## config.mk

```make
export PLATFORM = asap7
export DESIGN_NAME = tl_bus_arbiter
export DESIGN_NICKNAME = d
export VERILOG_FILES = /design/src/rtl/tl_bus_arbiter.sv
export SDC_FILE = /design/constraint.sdc
export NUM_CORES = 1
export LEC_CHECK = 0
export BUFFER_PORTS_ARGS = -buffer_cell BUFx4_ASAP7_75t_R
export CAP_MARGIN = 20
export CORE_AREA = 0.5 0.5 10.6 10.8
export CORNER = BC
export CTS_CLUSTER_DIAMETER = 15
export CTS_CLUSTER_SIZE = 24
export DETAILED_ROUTE_END_ITERATION = 7
export DIE_AREA = 0 0 11.1 11.3
export MAX_ROUTING_LAYER = M5
export PLACE_DENSITY = 0.75
export SLEW_MARGIN = 20
export SYNTH_ARGS = -nofsm -noshare
export SYNTH_HDL_FRONTEND = slang
export SYNTH_SLANG_ARGS = --single-unit
export TNS_END_PERCENT = 1
```

## constraint.sdc

```tcl
# times in ps, capacitances in fF
create_clock -name clock -period 290 [get_ports clock]
set_clock_uncertainty 20 [all_clocks]
set_input_delay 58 -clock clock [delete_from_list [all_inputs] [get_ports clock]]
set_output_delay 58 -clock clock [all_outputs]
set_load 1 [all_outputs]
```

## src/rtl/tl_bus_arbiter.sv

```systemverilog
// Two-master (ICache/DCache) arbiter onto a single TileLink-style bus with an
// outstanding-request limit; grant is held until the owner goes quiet and all of its responses return.
module tl_bus_arbiter #(
  parameter int unsigned MAX_OUTSTANDING = 4
) (
  input  logic        clock,
  input  logic        reset,

  input  logic        io_icache_req_valid,
  output logic        io_icache_req_ready,
  input  logic [2:0]  io_icache_req_bits_opcode,
  input  logic [31:0] io_icache_req_bits_address,
  input  logic [31:0] io_icache_req_bits_data,
  output logic        io_icache_resp_valid,
  output logic [2:0]  io_icache_resp_bits_opcode,
  output logic [31:0] io_icache_resp_bits_data,

  input  logic        io_dcache_req_valid,
  output logic        io_dcache_req_ready,
  input  logic [2:0]  io_dcache_req_bits_opcode,
  input  logic [31:0] io_dcache_req_bits_address,
  input  logic [31:0] io_dcache_req_bits_data,
  output logic        io_dcache_resp_valid,
  output logic [2:0]  io_dcache_resp_bits_opcode,
  output logic [31:0] io_dcache_resp_bits_data,

  output logic        io_tlbus_req_valid,
  input  logic        io_tlbus_req_ready,
  output logic [2:0]  io_tlbus_req_bits_opcode,
  output logic [31:0] io_tlbus_req_bits_address,
  output logic [31:0] io_tlbus_req_bits_data,
  input  logic        io_tlbus_resp_valid,
  input  logic [2:0]  io_tlbus_resp_bits_opcode,
  input  logic [31:0] io_tlbus_resp_bits_data,

  output logic        io_err
);

  localparam logic [2:0] MaxCnt = 3'(MAX_OUTSTANDING);

  typedef enum logic [1:0] {StIdle, StOwnI, StOwnD} stateT;

  stateT      stateQ, stateD;
  logic [2:0] cntQ, cntD;
  logic       lastDcacheQ, lastDcacheD;
  logic       errQ, errD;

  logic ownI, ownD, canIssue, ownerValid, fire, respAccept;

  always_comb begin
    ownI       = (stateQ == StOwnI);
    ownD       = (stateQ == StOwnD);
    // Gate on the registered count so a same-cycle response never frees a slot early.
    canIssue   = (cntQ < MaxCnt);
    ownerValid = (ownI && io_icache_req_valid) || (ownD && io_dcache_req_valid);

    io_tlbus_req_valid        = ownerValid && canIssue;
    io_tlbus_req_bits_opcode  = ownD ? io_dcache_req_bits_opcode  : io_icache_req_bits_opcode;
    io_tlbus_req_bits_address = ownD ? io_dcache_req_bits_address : io_icache_req_bits_address;
    io_tlbus_req_bits_data    = ownD ? io_dcache_req_bits_data    : io_icache_req_bits_data;

    io_icache_req_ready = ownI && io_tlbus_req_ready && canIssue;
    io_dcache_req_ready = ownD && io_tlbus_req_ready && canIssue;

    fire       = io_tlbus_req_valid && io_tlbus_req_ready;
    // A response is only expected while someone owns the bus and has requests in flight.
    respAccept = io_tlbus_resp_valid && (ownI || ownD) && (cntQ != 3'd0);

    io_icache_resp_valid       = ownI && respAccept;
    io_dcache_resp_valid       = ownD && respAccept;
    io_icache_resp_bits_opcode = io_tlbus_resp_bits_opcode;
    io_icache_resp_bits_data   = io_tlbus_resp_bits_data;
    io_dcache_resp_bits_opcode = io_tlbus_resp_bits_opcode;
    io_dcache_resp_bits_data   = io_tlbus_resp_bits_data;

    io_err = errQ;
  end

  always_comb begin
    cntD = cntQ;
    unique case ({fire, respAccept})
      2'b10:   cntD = cntQ + 3'd1;
      2'b01:   cntD = cntQ - 3'd1;
      default: cntD = cntQ;
    endcase
    errD = errQ | (io_tlbus_resp_valid & ~respAccept);
  end

  always_comb begin
    stateD      = stateQ;
    lastDcacheD = lastDcacheQ;
    unique case (stateQ)
      StIdle: begin
        if (io_icache_req_valid && io_dcache_req_valid) begin
          stateD = lastDcacheQ ? StOwnI : StOwnD;
        end else if (io_icache_req_valid) begin
          stateD = StOwnI;
        end else if (io_dcache_req_valid) begin
          stateD = StOwnD;
        end
      end
      StOwnI: begin
        if (!io_icache_req_valid && (cntD == 3'd0)) begin
          stateD      = StIdle;
          lastDcacheD = 1'b0;
        end
      end
      StOwnD: begin
        if (!io_dcache_req_valid && (cntD == 3'd0)) begin
          stateD      = StIdle;
          lastDcacheD = 1'b1;
        end
      end
      default: stateD = StIdle;
    endcase
  end

  always_ff @(posedge clock or negedge reset) begin
    if (!reset) begin
      stateQ      <= StIdle;
      cntQ        <= 3'd0;
      lastDcacheQ <= 1'b1;
      errQ        <= 1'b0;
    end else begin
      stateQ      <= stateD;
      cntQ        <= cntD;
      lastDcacheQ <= lastDcacheD;
      errQ        <= errD;
    end
  end

endmodule

```

## asap7_excerpts/config.mk

```make
# Excerpt of asap7/config.mk
# The design's config.mk overrides what is set with ?=.
export DONT_USE_CELLS          = *x1p*_ASAP7* *xp*_ASAP7*
export DONT_USE_CELLS          += SDF* ICG*
export MIN_ROUTING_LAYER       ?= M2
export MIN_CLK_ROUTING_LAYER   ?= M4
export MAX_ROUTING_LAYER       ?= M7
```

## asap7_excerpts/tech.lef

```lef
# Excerpt of asap7/lef/asap7_tech_1x_201209.lef
LAYER M1
  TYPE ROUTING ;
  DIRECTION VERTICAL ;
  PITCH 0.036 ;
  WIDTH 0.018 ;
END M1
LAYER M2
  TYPE ROUTING ;
  DIRECTION HORIZONTAL ;
  WIDTH 0.018 ;
  PITCH 0.045 0.036 ;
END M2
LAYER M3
  TYPE ROUTING ;
  DIRECTION VERTICAL ;
  PITCH 0.036 ;
  WIDTH 0.018 ;
END M3
LAYER M4
  TYPE ROUTING ;
  DIRECTION HORIZONTAL ;
  PITCH 0.048 ;
  WIDTH 0.024 ;
END M4
LAYER M5
  TYPE ROUTING ;
  DIRECTION VERTICAL ;
  PITCH 0.048 ;
  WIDTH 0.024 ;
END M5
LAYER M6
  TYPE ROUTING ;
  DIRECTION HORIZONTAL ;
  PITCH 0.064 ;
  WIDTH 0.032 ;
END M6
LAYER M7
  TYPE ROUTING ;
  DIRECTION VERTICAL ;
  PITCH 0.064 ;
  WIDTH 0.032 ;
  TYPE ROUTING ;
  DIRECTION VERTICAL ;
END M7
# Excerpt of asap7/lef/asap7sc7p5t_28_R_1x_220121a.lef
SITE asap7sc7p5t
  CLASS CORE ;
  SIZE 0.054 BY 0.270 ;
END asap7sc7p5t
```

## asap7_excerpts/setRC.tcl

```tcl
# Excerpt of asap7/setRC.tcl
# kohm/um and fF/um, for estimates until the routed wires are extracted.
set_layer_rc -layer M2 -resistance 4.62311E-02 -capacitance 1.84542E-01
set_layer_rc -layer M3 -resistance 3.63251E-02 -capacitance 1.53955E-01
set_layer_rc -layer M4 -resistance 2.03083E-02 -capacitance 1.89434E-01
set_layer_rc -layer M5 -resistance 1.93005E-02 -capacitance 1.71593E-01
set_layer_rc -layer M6 -resistance 1.18619E-02 -capacitance 1.76146E-01
set_layer_rc -layer M7 -resistance 1.25311E-02 -capacitance 1.47030E-01
set_wire_rc -signal -resistance 3.23151E-02 -capacitance 1.73323E-01
set_wire_rc -clock -resistance 5.13971E-02 -capacitance 1.44549E-01
```

## asap7_excerpts/cells.lib

```liberty
/* An excerpt, not the whole library; the values are those that the flow read. Cells: for some kinds
   of gate, the type with the most instances after synthesis of the first run. It also covers part
   of the worst setup path after synthesis of the first run. Some of that path's arcs have their
   delay table, with only the index points near the path's slews and loads. All files have the units
   and conditions of the first. Everything else is left out. */
/* asap7/lib/NLDM/asap7sc7p5t_AO_RVT_FF_nldm_211120.lib.gz */
library (asap7sc7p5t_AO_RVT_FF_nldm_211120) {
  delay_model : table_lookup;
  capacitive_load_unit (1,ff);
  leakage_power_unit : "1pW";
  time_unit : "1ps";
  voltage_unit : "1V";
  nom_temperature : 0;
  nom_voltage : 0.77;
  operating_conditions (PVT_0P77V_0C) {
    process : 1;
    temperature : 0;
    voltage : 0.77;
  }
  lu_table_template (delay_template_7x7_x1) {
    variable_1 : input_net_transition;
    variable_2 : total_output_net_capacitance;
  }
  cell (AO21x1_ASAP7_75t_R) {
    area : 0.08748;
    leakage_power () {
      value : 82.0151;
    }
    pin (Y) {
      direction : output;
      function : "(A1 * A2) + (B)";
      max_capacitance : 46.08;
      timing () {
        related_pin : "A2";
        timing_sense : positive_unate;
        timing_type : combinational;
        cell_rise (delay_template_7x7_x1) {
          index_1 ("20, 40");
          index_2 ("0.72, 1.44, 2.88");
          values ( \
            "15.9433, 18.2661, 22.3658", \
            "18.6427, 20.9522, 25.113" \
          );
        }
      }
    }
    pin (A1) {
      direction : input;
      capacitance : 0.620008;
    }
    pin (A2) {
      direction : input;
      capacitance : 0.634173;
    }
    pin (B) {
      direction : input;
      capacitance : 0.634463;
    }
  }
}
/* asap7/lib/NLDM/asap7sc7p5t_INVBUF_RVT_FF_nldm_220122.lib.gz */
library (asap7sc7p5t_INVBUF_RVT_FF_nldm_211120) {
  lu_table_template (delay_template_7x7_x1) {
    variable_1 : input_net_transition;
    variable_2 : total_output_net_capacitance;
  }
  cell (BUFx2_ASAP7_75t_R) {
    area : 0.0729;
    leakage_power () {
      value : 86.9786;
    }
    pin (Y) {
      direction : output;
      function : "A";
      max_capacitance : 92.16;
    }
    pin (A) {
      direction : input;
      capacitance : 0.577042;
    }
  }
  cell (BUFx3_ASAP7_75t_R) {
    area : 0.08748;
    pin (Y) {
      direction : output;
      function : "A";
      max_capacitance : 92.16;
      timing () {
        related_pin : "A";
        timing_sense : positive_unate;
        timing_type : combinational;
        cell_fall (delay_template_7x7_x1) {
          index_1 ("20, 40, 80");
          index_2 ("2.88, 5.76, 11.52, 23.04");
          values ( \
            "18.4813, 21.196, 26.0084, 35.091", \
            "23.1935, 26.0286, 30.9357, 40.0614", \
            "29.7985, 32.795, 37.8172, 47.0131" \
          );
        }
      }
    }
    pin (A) {
      direction : input;
      capacitance : 0.693513;
    }
  }
}
/* asap7/lib/NLDM/asap7sc7p5t_SIMPLE_RVT_FF_nldm_211120.lib.gz */
library (asap7sc7p5t_SIMPLE_RVT_FF_nldm_250407) {
  lu_table_template (delay_template_7x7) {
    variable_1 : input_net_transition;
    variable_2 : total_output_net_capacitance;
  }
  cell (AND3x1_ASAP7_75t_R) {
    area : 0.08748;
    cell_leakage_power : 64.4823;
    leakage_power () {
      value : 64.4823;
    }
    pin (Y) {
      direction : output;
      function : "(A * B * C)";
      max_capacitance : 46.08;
    }
    pin (A) {
      direction : input;
      capacitance : 0.653322;
    }
    pin (B) {
      direction : input;
      capacitance : 0.612447;
    }
    pin (C) {
      direction : input;
      capacitance : 0.645417;
    }
  }
  cell (NAND2x1_ASAP7_75t_R) {
    area : 0.08748;
    pin (Y) {
      direction : output;
      function : "(!A) + (!B)";
      max_capacitance : 46.08;
      timing () {
        related_pin : "B";
        timing_sense : negative_unate;
        timing_type : combinational;
        cell_rise (delay_template_7x7) {
          index_1 ("10, 20");
          index_2 ("1.44, 2.88");
          values ( \
            "9.91639, 13.8902", \
            "12.84, 17.2648" \
          );
        }
      }
    }
    pin (A) {
      direction : input;
      capacitance : 1.07898;
    }
    pin (B) {
      direction : input;
      capacitance : 1.08055;
    }
  }
}
/* asap7/lib/NLDM/asap7sc7p5t_SEQ_RVT_FF_nldm_220123.lib */
library (asap7sc7p5t_SEQ_RVT_FF_nldm_220123) {
  lu_table_template (delay_template_7x7) {
    variable_1 : input_net_transition;
    variable_2 : total_output_net_capacitance;
  }
  cell (DFFASRHQNx1_ASAP7_75t_R) {
    area : 0.37908;
    leakage_power () {
      value : 190.671;
    }
    pin (QN) {
      direction : output;
      function : "IQN";
      max_capacitance : 46.08;
      timing () {
        related_pin : "CLK";
        timing_sense : non_unate;
        timing_type : rising_edge;
        cell_fall (delay_template_7x7) {
          index_1 ("5, 10");
          index_2 ("1.44, 2.88");
          values ( \
            "40.4407, 46.7566", \
            "41.9779, 48.2945" \
          );
        }
      }
    }
    pin (CLK) {
      direction : input;
      capacitance : 0.503152;
    }
    pin (D) {
      direction : input;
      capacitance : 0.623429;
    }
    pin (RESETN) {
      direction : input;
      capacitance : 0.802909;
    }
    pin (SETN) {
      direction : input;
      capacitance : 1.16446;
    }
    ff (IQN,IQNN) {
      clear : "!SETN";
      clocked_on : "CLK";
      next_state : "!D";
      preset : "!RESETN";
    }
  }
}
```

== The excerpt's cells in the synthesized netlist of the first run ==
{| class="wikitable"
|+ Cells by type
! library cell !! number !! area of all instances (um^2)
|-
| BUFx2 || 91 || 6.634
|-
| AND3x1 || 73 || 6.386
|-
| AO21x1 || 72 || 6.299
|-
| DFFASRHQNx1 || 7 || 2.654
|-
| NAND2x1 || 4 || 0.350
|-
| BUFx3 || 2 || 0.175
|-
| types not in the excerpt (21) || 40 || 4.053
|-
| total || 289 || 26.550
|}

== Cell delays on the worst setup path before layout of the first run ==
Ideal clock, no wire load.

* Path kind: register -> output
* Launch clock arrival: 0.0 ps

{| class="wikitable"
|+ Arcs
! library cell !! timing arc !! transitions !! slew at the input (ps) !! fanout !! output load (fF) !! arc delay (ps) !! arrival at the output (ps)
|-
| DFFASRHQNx1 || CLK->QN || rise->fall || 0.0 || 3 || 2.46 || 43.4 || 43.4
|-
| BUFx3 || A->Y || fall->fall || 24.6 || 10 || 7.27 || 23.6 || 66.9
|-
| NAND2x1 || B->Y || fall->rise || 15.6 || 4 || 2.31 || 14.1 || 81.0
|-
| BUFx2 || A->Y || rise->rise || 21.0 || 10 || 6.17 || 24.2 || 105.3
|-
| BUFx2 || A->Y || rise->rise || 21.4 || 10 || 6.34 || 24.5 || 129.8
|-
| AO21x1 || A2->Y || rise->rise || 21.9 || 1 || 1.00 || 17.1 || 146.9
|}

* Arrival: 146.9 ps
* Data required time: 212.0 ps
* Path slack: 65.1 ps

==> results of run 1 <==
-- area by class of cell --
class / count / area (sq um)
Fill cell: 535 / 58.15
Tap cell: 76 / 2.216
Timing Repair Buffer: 222 / 22.63
Tie cell: 7 / 0.3062
Multi-Input combinational cell: 178 / 16.45
Inverter: 8 / 0.3645
Clock buffer: 4 / 0.2916
Sequential cell: 7 / 2.654
-- cell usage in the layout (no fill, tap or decap), types with 3 or more instances in the layout --
cell type,instances
AND2x2,6
AND3x1,73
AO21x1,72
BUFx2,4
BUFx3,8
BUFx4,212
DFFASRHQNx1,7
INVx1,7
NAND2x1,3
OA21x2,4
TIEHIx1,7
-- critical path, delay by kind of cell, from the launching register on --
| family | cells | cell delay, ps |
|---|---|---|
| flip-flops | 1 | 47 |
| buffers and inverters | 3 | 64 |
| AO/OA/AOI/OAI | 1 | 12 |
| AND/OR/NAND/NOR | 1 | 28 |
-- where the power goes --
part           internal (uW)  switching (uW)  total, uW
Combinational            221             166        387
Clock                   18.2            15.5       33.7
Sequential              55.1            22.5       77.5
-- state kept, by name (all words and copies together), names as in the netlist --
signal and count:
cntQ 3, stateQ 2, io_err 1, lastDcacheQ 1
-- logic make-up (layout without fill, tap and decap cells) --
group,count (synthesis),after routing,share of synthesized area (%)
DFF,7,7,9.995
other,1,7,0.1647
AOI/OAI and AO/OA,82,82,28.06
and+or+nand+nor,93,93,31.80
xor gates and xnor gates,3,3,1.867
buffers and inverters,103,234,28.12
-- worst paths after layout --
kind | start | to | cells after the start
min in group clock | lastDcacheQ$_DFFE_PN1P_ | lastDcacheQ$_DFFE_PN1P_ | 1
max | stateQ[1]$_DFFE_PN0P_ | io_tlbus_req_bits_data[6] | 5
max reg2reg | stateQ[1]$_DFFE_PN0P_ | stateQ[1]$_DFFE_PN0P_ | 7
min | reset | stateQ[0]$_DFFE_PN0P_ | 1
min reg2reg | lastDcacheQ$_DFFE_PN1P_ | lastDcacheQ$_DFFE_PN1P_ | 1
max in group asynchronous | reset | lastDcacheQ$_DFFE_PN1P_ | 1
-- per-layer routing --
metal  GRT usage, %  vias up  part of all wire, %
M7                -        -                    0
M6                -        0                    0
M5            4.562        0                   11
M4            5.399      224                   17
M3            13.41      285                   39
M2            18.14     1468                   33
M1                -     1199                    -
-- stage by stage --
step / utilization, % / hold WS, ps / worst slack, ps / total power [uW] / instance area (sq um)
after CTS: 43.29 / 7.585 / 0.7250 / 491.3 / 44.61
after global placement: 43.01 / 18.68 / 35.41 / 455.7 / 44.32
final: 43.58 / 7.394 / 16.74 / 498.4 / 44.91
after global routing: 43.58 / 6.711 / 14.88 / 516.5 / 44.91
after detailed placement: 43.01 / 19.17 / 32.16 / 458.0 / 44.32
after floorplan: - / 12.21 / 65.09 / 339.7 / 26.81
-- timing repair --
item | in CTS | in global routing
hold buffers | 0 | 0
gates resized for setup | 0 | 0
setup buffers | 0 | 2
endpoints found under the setup margin | 0 | 48
==> flow_metrics.env, run 1 <==
export IMPL_outcome="complete, no violations"
export IMPL_synth_avg_cell_area_sq_um=0.09187
export IMPL_clk_pin_slew_worst_paths_ps=12
export IMPL_die_height_um=11.30
export IMPL_dp_hpwl_um=760.2
export IMPL_crit_chain="INVx2 -> BUFx3 -> AND3x1 -> AO21x1 -> BUFx4"
export IMPL_cp_slowest_stage_delay_ps=47
export IMPL_cts_buffers=3
export IMPL_io_pins=318
export IMPL_start_util_pct=25.76
export IMPL_nets=602
export IMPL_grt_pass1_vias=3097
export IMPL_report_final_setup_viol=0
export IMPL_insertion_delay_ps=28
export IMPL_firstDrtPassIters=5
export IMPL_critical_path_peak_fanout=35
export IMPL_num_rows=38
export IMPL_synth_top_flop_cell="DFFASRHQNx1"
export IMPL_antenna_left=0
export IMPL_finalHoldViolations=0
export IMPL_clkSinkCount=7
export IMPL_vias=3176
export IMPL_io_buffers=212
export IMPL_post_route_period_util_pct=94.23
export IMPL_synth_seq_area_share_pct=9.995
export IMPL_synth_top_area_cell="BUFx2"
export IMPL_grt_pass1_wl_mm=1.380
export IMPL_yosys_top_cells_count="BUFx2 (91), AND3x1 (73), AO21x1 (72), DFFASRHQNx1 (7), INVx1 (7)"
export IMPL_maxSlewHeadroom_pct=72.84
export IMPL_cts_tree="done"
export IMPL_worstHoldPathType="primary input to async pin"
export IMPL_grtUsageTotal_pct=10.81
export IMPL_slew_violations=0
export IMPL_final_layout_size_suffix_gt1_share_pct=57.04
export IMPL_ys_warn_count=1
export IMPL_netlist_instances=289
export IMPL_startpoint_type="flip-flop"
export IMPL_grt_overflow=0
export IMPL_die_x_um=11.10
export IMPL_synth_distinct_cells=27
export IMPL_grt_setup_unrepaired="false"
export IMPL_leakage_uw=0.02921
export IMPL_async_reset_ff_share_pct=100.0
export IMPL_worst_pin_slew_ps=86.91
export IMPL_period_minus_slack_ps=273.3
export IMPL_die_area_sq_um=125.4
export IMPL_clockRootBuffer="BUFx2"
export IMPL_drt_m2_wl_um=301
export IMPL_drt_iter0_markers=38
export IMPL_wl_m3_um=354
export IMPL_routed_via_density=6.327
export IMPL_cts_buffer_depth=2
export IMPL_ir_worst_vdd_v=0.003345
export IMPL_htreeDepth=1
export IMPL_fmax_mhz=3660
export IMPL_grt_max_degree=40
export IMPL_crit_required_ps=212
export IMPL_dr_wl_m4_um=155
export IMPL_drv_cap=0
export IMPL_remaining_drc_errors=0
export IMPL_worst_path_max_delay_cell="DFFASRHQNx1"
export IMPL_fin_setup_tns_ps=0
export IMPL_crit_type="flip-flop to output port"
export IMPL_wl_per_cell_um=1.825
export IMPL_endpoint_kind="output port"
export IMPL_synth_area_sq_um=26.55
export IMPL_powerDensity_nw_per_um2=11100
export IMPL_netlist_area_leader_share_pct=24.99
export IMPL_synth_most_common_cell="BUFx2"
export IMPL_synth_area_leaders="BUFx2 (25%), AND3x1 (24%), AO21x1 (24%)"
export IMPL_syn_to_final_growth_pct=69.14
export IMPL_worst_ep_arrival_time_ps=195
export IMPL_final_cell_count_no_fill=502
export IMPL_diodes=0
export IMPL_gp_congestion=0.6485
export IMPL_placed_cells=496
export IMPL_synth_seq_cells=7
export IMPL_routed_wl_um=916
export IMPL_core_area_sq_um=103.1
export IMPL_rrSetupSlack_ps=48
Note: power is estimated with default switching activity, not from simulation.
==> run 2, diff against run 1 <==
==> config.mk (replaced) <==
export PLATFORM = asap7
export DESIGN_NAME = tl_bus_arbiter
export DESIGN_NICKNAME = d
export VERILOG_FILES = /design/src/rtl/tl_bus_arbiter.sv
export SDC_FILE = /design/constraint.sdc
export NUM_CORES = 1
export LEC_CHECK = 0
export CAP_MARGIN = 20
export CORE_AREA = 0.5 0.5 10.5 10.7
export CORNER = BC
export CTS_CLUSTER_DIAMETER = 15
export CTS_CLUSTER_SIZE = 24
export DETAILED_ROUTE_END_ITERATION = 7
export DIE_AREA = 0 0 11 11.2
export DONT_BUFFER_PORTS = 1
export MAX_ROUTING_LAYER = M5
export PLACE_DENSITY = 0.47
export SLEW_MARGIN = 20
export SYNTH_ARGS = -nofsm -noshare
export SYNTH_HDL_FRONTEND = slang
export SYNTH_SLANG_ARGS = --single-unit
export TNS_END_PERCENT = 1
==> flow_metrics.env, run 2 (same netlist as run 1, synthesis figures left out) <==
export IMPL_outcome="complete, no violations"
export IMPL_clkSinkCount=7
export IMPL_vias=2274
export IMPL_final_common_cell="AND3x1"
export IMPL_wl_per_cell_um=2.456
export IMPL_clockRootBuffer="BUFx2"
export IMPL_critical_path_peak_fanout=52
export IMPL_cts_buffers=3
export IMPL_period_minus_slack_ps=277.9
export IMPL_ir_worst_vdd_v=0.002548
export IMPL_grt_setup_unrepaired="false"
export IMPL_num_rows=37
export IMPL_p_int_uw=173.1
export IMPL_slew_violations=0
export IMPL_drt_iter0_markers=58
export IMPL_crit_type="flip-flop to output port"
export IMPL_post_route_period_util_pct=95.84
export IMPL_p_sw_uw=178.8
export IMPL_startpoint_type="flip-flop"
export IMPL_leakage_uw=0.01278
export IMPL_finalHoldViolations=0
export IMPL_grt_max_degree=53
export IMPL_grt_overflow=0
export IMPL_largestRegisters="cntQ (3), stateQ (2)"
export IMPL_endpoint_kind="output port"
export IMPL_top_register="cntQ"
export IMPL_grtUsageTotal_pct=7.838
export IMPL_insertion_delay_ps=28
export IMPL_nets=389
export IMPL_core_area_sq_um=99.26
export IMPL_p_comb_share_pct=67.7
export IMPL_dp_slack_ps=58.68
export IMPL_io_pins=318
export IMPL_die_height_um=11.20
export IMPL_drv_cap=0
export IMPL_antenna_left=0
export IMPL_final_layout_size_suffix_gt1_share_pct=14.08
export IMPL_fmax_mhz=3598
export IMPL_powerDensity_nw_per_um2=15270
export IMPL_io_buffers=0
export IMPL_swShare_pct=50.81
export IMPL_setup_ws_ps=12.06
export IMPL_worst_pin_slew_ps=99.37
export IMPL_remaining_drc_errors=0
export IMPL_gp_congestion=0.5625
export IMPL_routed_wl_um=705
export IMPL_routed_via_density=7.923
export IMPL_total_power_uw=351.9
export IMPL_grt_pass1_wl_um=987
export IMPL_htreeDepth=1
export IMPL_fin_setup_tns_ps=0
export IMPL_power_frac_clock_pct=9.4
export IMPL_maxSlewHeadroom_pct=68.95
export IMPL_clk_pin_slew_worst_paths_ps=13
export IMPL_largest_reg_flops=3
export IMPL_grt_pass1_vias=2083
export IMPL_syn_to_final_growth_pct=-13.18
export IMPL_diodes=0
export IMPL_cts_buffer_depth=2
export IMPL_crit_chain="BUFx3 -> NAND2x2 -> BUFx6f -> AO21x1"
export IMPL_crit_required_ps=212
export IMPL_layout_common_cells="AND3x1 (73), AO21x1 (72)"
export IMPL_die_area_sq_um=123.2
export IMPL_worst_ep_arrival_time_ps=200
export IMPL_pwr_share_seq_pct=22.9
export IMPL_report_final_setup_viol=0
export IMPL_start_util_pct=26.75
export IMPL_die_x_um=11
export IMPL_worstHoldPathType="primary input to async pin"
export IMPL_cp_slowest_stage_delay_ps=59
export IMPL_firstDrtPassIters=2
export IMPL_dp_hpwl_um=590.1
export IMPL_cts_tree="done"
export IMPL_worst_path_max_delay_cell="DFFASRHQNx1"
run 2: cell count changes in the layout (fill, tap and decap cells not counted):
cell    previous run  this run
BUFx4            212         0
BUFx6f             2         1
BUFx2              4         5
BUFx3              8         7
run 2: path summary, 6_finish.rpt:
kind	start	end	slack [ps]	depth (start not counted)
worst max-delay path	stateQ[0]$_DFFE_PN0P_	io_tlbus_req_bits_address[13]	12	4
worst min-delay path	reset	stateQ[0]$_DFFE_PN0P_	5	1
worst min register to register	lastDcacheQ$_DFFE_PN1P_	lastDcacheQ$_DFFE_PN1P_	20	1
worst max register to register	stateQ[0]$_DFFE_PN0P_	stateQ[1]$_DFFE_PN0P_	57	6
max in group asynchronous	reset	lastDcacheQ$_DFFE_PN1P_	224	1
min in group clock	io_tlbus_resp_valid	io_err$_DFF_PN0_	12	1
run 2: stage by stage:
step / hold slack, ps / std cells / cell area (sq um) / util [%]
finish: 5.373 / 287 / 23.05 / 23.22
global route: 6.321 / 287 / 23.05 / 23.22
CTS: 6.234 / 287 / 23.05 / 23.22
detailed placement: 14.84 / 282 / 22.69 / 22.86
global placement: 14.56 / 282 / 22.69 / 22.86
floorplan: 12.21 / 295 / 26.81 / -
run 2: metal layers:
| layer | global-route usage [%] | part of all wire [%] | wire (um) | vias up |
|---|---|---|---|---|
| M1 | - | - | - | 772 |
| M2 | 12.12 | 31 | 218 | 1010 |
| M3 | 10.06 | 37 | 264 | 258 |
| M4 | 4.784 | 19 | 134 | 234 |
| M5 | 3.083 | 12 | 88 | 0 |
| M6 | - | 0 | 0 | 0 |
| M7 | - | 0 | 0 | - |
run 2: worst max-delay path, delay by kind of cell (launching register included):
family          cells  cell delay (ps)
flops               1               59
buf+inv             2               47
compound gates      1               25
simple gates        1               11
run 2: what timing repair did:
item,CTS,global route
endpoints found under the hold margin,7,0
setup buffers,0,0
hold buffers,1,0
gates resized for setup,0,0
run 2: cell type report:
class                   count  area (sq um)
clock buffers               4        0.2916
fillers                   420         76.21
inverters                   8        0.3645
multi-input cells         178         16.45
flip-flops and latches      7         2.654
well taps                  74         2.158
tie cells                   7        0.3062
repair buffers              9        0.8311
run 2: power groups by stage:
| stage | sequential [uW] | clock (uW) | combinational [uW] |
|---|---|---|---|
| final | 80.5 | 33.0 | 238 |
| after global routing | 82.2 | 34.1 | 250 |
| after CTS | 80.5 | 33.1 | 239 |
| after detailed placement | 81.3 | 0 | 237 |
| after global placement | 81.2 | 0 | 236 |
| after floorplan | 65.7 | 0 | 274 |
==> run 3, diff against run 2 <==
--- a/config.mk
+++ b/config.mk
@@ -6,15 +6,14 @@
 export NUM_CORES = 1
 export LEC_CHECK = 0
 export CAP_MARGIN = 20
-export CORE_AREA = 0.5 0.5 10.5 10.7
+export CORE_AREA = 0.5 0.5 10.3 10.5
 export CORNER = BC
 export CTS_CLUSTER_DIAMETER = 15
 export CTS_CLUSTER_SIZE = 24
 export DETAILED_ROUTE_END_ITERATION = 7
-export DIE_AREA = 0 0 11 11.2
+export DIE_AREA = 0 0 10.8 11
 export DONT_BUFFER_PORTS = 1
 export MAX_ROUTING_LAYER = M5
-export PLACE_DENSITY = 0.47
 export SLEW_MARGIN = 20
 export SYNTH_ARGS = -nofsm -noshare
 export SYNTH_HDL_FRONTEND = slang
==> flow_metrics.env, run 3 (same netlist as run 1, synthesis figures left out) <==
export IMPL_powerDensity_nw_per_um2=15240
export IMPL_leakage_uw=0.01262
export IMPL_rrSetupSlack_ps=48
export IMPL_outcome="complete, no violations"
export IMPL_htreeDepth=1
export IMPL_worst_path_max_delay_cell="DFFASRHQNx1"
export IMPL_antenna_left=0
export IMPL_worstHoldPathType="primary input to async pin"
export IMPL_syn_to_final_growth_pct=-13.62
export IMPL_drt_iter0_markers=41
export IMPL_dp_slack_ps=49.91
export IMPL_remaining_drc_errors=0
export IMPL_grt_setup_unrepaired="false"
export IMPL_grt_overflow=0
export IMPL_io_buffers=0
export IMPL_worst_ep_arrival_time_ps=190
export IMPL_die_height_um=11
export IMPL_grt_pass1_wl_mm=1.004
export IMPL_cts_tree="done"
export IMPL_clkSinkCount=7
export IMPL_post_route_period_util_pct=92.30
export IMPL_critical_path_peak_fanout=42
export IMPL_gp_congestion=0.5843
export IMPL_grtUsageTotal_pct=8.285
export IMPL_die_area_sq_um=118.8
export IMPL_fin_setup_tns_ps=0
export IMPL_fmax_mhz=3736
export IMPL_total_power_uw=349.6
export IMPL_core_area_sq_um=94.48
export IMPL_die_x_um=10.80
export IMPL_placed_cells=280
export IMPL_routed_wl_um=724
export IMPL_fillers=431
export IMPL_cp_slowest_stage_delay_ps=46
export IMPL_cts_buffer_depth=2
export IMPL_period_minus_slack_ps=267.7
export IMPL_slew_violations=0
export IMPL_firstDrtPassIters=3
export IMPL_cts_buffers=3
export IMPL_nets=389
export IMPL_startpoint_type="flip-flop"
export IMPL_insertion_delay_ps=27
export IMPL_maxSlewHeadroom_pct=71.00
export IMPL_wl_per_cell_um=2.540
export IMPL_dp_hpwl_um=613.3
export IMPL_report_final_setup_viol=0
export IMPL_final_core_util_pct=24.27
export IMPL_finalHoldViolations=0
export IMPL_reg2reg_from="stateQ[0]$_DFFE_PN0P_"
export IMPL_drv_cap=0
export IMPL_final_cell_count_no_fill=285
export IMPL_largestRegisters="cntQ (3), stateQ (2)"
export IMPL_largest_reg_flops=3
export IMPL_rr_worst_depth=6
export IMPL_clk_pin_slew_worst_paths_ps=12
export IMPL_grt_max_degree=43
export IMPL_grt_pass1_vias=2170
export IMPL_clockRootBuffer="BUFx2"
export IMPL_ir_worst_vdd_v=0.003133
export IMPL_endpoint_kind="output port"
export IMPL_layout_common_cells="AND3x1 (73), AO21x1 (72), BUFx3 (8)"
export IMPL_diodes=0
export IMPL_final_common_cell="AND3x1"
export IMPL_crit_required_ps=212
export IMPL_crit_type="flip-flop to output port"
export IMPL_routed_via_density=7.874
export IMPL_vias=2244
export IMPL_worst_pin_slew_ps=92.80
export IMPL_num_rows=36
export IMPL_io_pins=318
export IMPL_setup_ws_ps=22.34
export IMPL_top_register="cntQ"
export IMPL_start_util_pct=28.10
export IMPL_crit_chain="INVx2 -> BUFx3 -> AND3x1 -> AO21x1"
export IMPL_final_layout_size_suffix_gt1_share_pct=14.08
export IMPL_r2r_end="lastDcacheQ$_DFFE_PN1P_"
-- run 3: critical path: cells and delay by family (launching register included) --
kind,cells,cell delay [ps]
AOI/OAI and AO/OA,1,14
buffers and inverters,2,53
DFF,1,46
and+or+nand+nor,1,29
-- run 3: worst max path at each step --
stage                               start                       endpoint  cells past startpoint
floorplan           stateQ[0]$_DFFE_PN0P_      io_tlbus_req_bits_data[0]                      5
finish              stateQ[1]$_DFFE_PN0P_  io_tlbus_req_bits_address[27]                      4
global placement    stateQ[0]$_DFFE_PN0P_        lastDcacheQ$_DFFE_PN1P_                      6
CTS                 stateQ[0]$_DFFE_PN0P_  io_tlbus_req_bits_address[27]                      3
detailed placement  stateQ[0]$_DFFE_PN0P_          stateQ[1]$_DFFE_PN0P_                      6
global route        stateQ[1]$_DFFE_PN0P_      io_tlbus_req_bits_data[5]                      4
-- run 3: cell type report --
type	instances	area, sq um	share of cell area, %
Clock buffer	4	0.2916	1.271
Inverter	8	0.3645	1.589
Multi-Input combinational cell	178	16.45	71.71
Sequential cell	7	2.654	11.57
Tap cell	72	2.100	9.154
Tie cell	7	0.3062	1.335
Timing Repair Buffer	9	0.7727	3.369
-- run 3: what timing repair did --
action | 4_1_cts | 5_1_grt
hold buffers | 1 | 0
setup buffers | 0 | 0
gates resized for setup | 0 | 0
endpoints found under the setup margin | 0 | 0
endpoints found under the hold margin | 7 | 0
-- run 3: power breakdown --
part | switching (uW) | internal (uW)
clock | 14.2 | 18.2
sequential | 27.4 | 55.1
combinational | 135 | 99.7
-- run 3: routing by layer --
layer  up-vias  global-route usage (%)  routed length [um]
M1         773                       -                   -
M2         977                   11.74                 188
M3         286                   11.15                 271
M4         208                   4.809                 166
M5           0                   4.119                  97
M6           0                       -                   0
M7           -                       -                   0
-- run 3: stage by stage --
stage,hold WS (ps),cell area [sq um]
2_1_floorplan,12.21,26.81
5_1_grt,7.054,22.93
3_3_place_gp,14.05,22.57
6_report,6.561,22.93
4_1_cts,7.438,22.93
3_5_place_dp,14.01,22.57
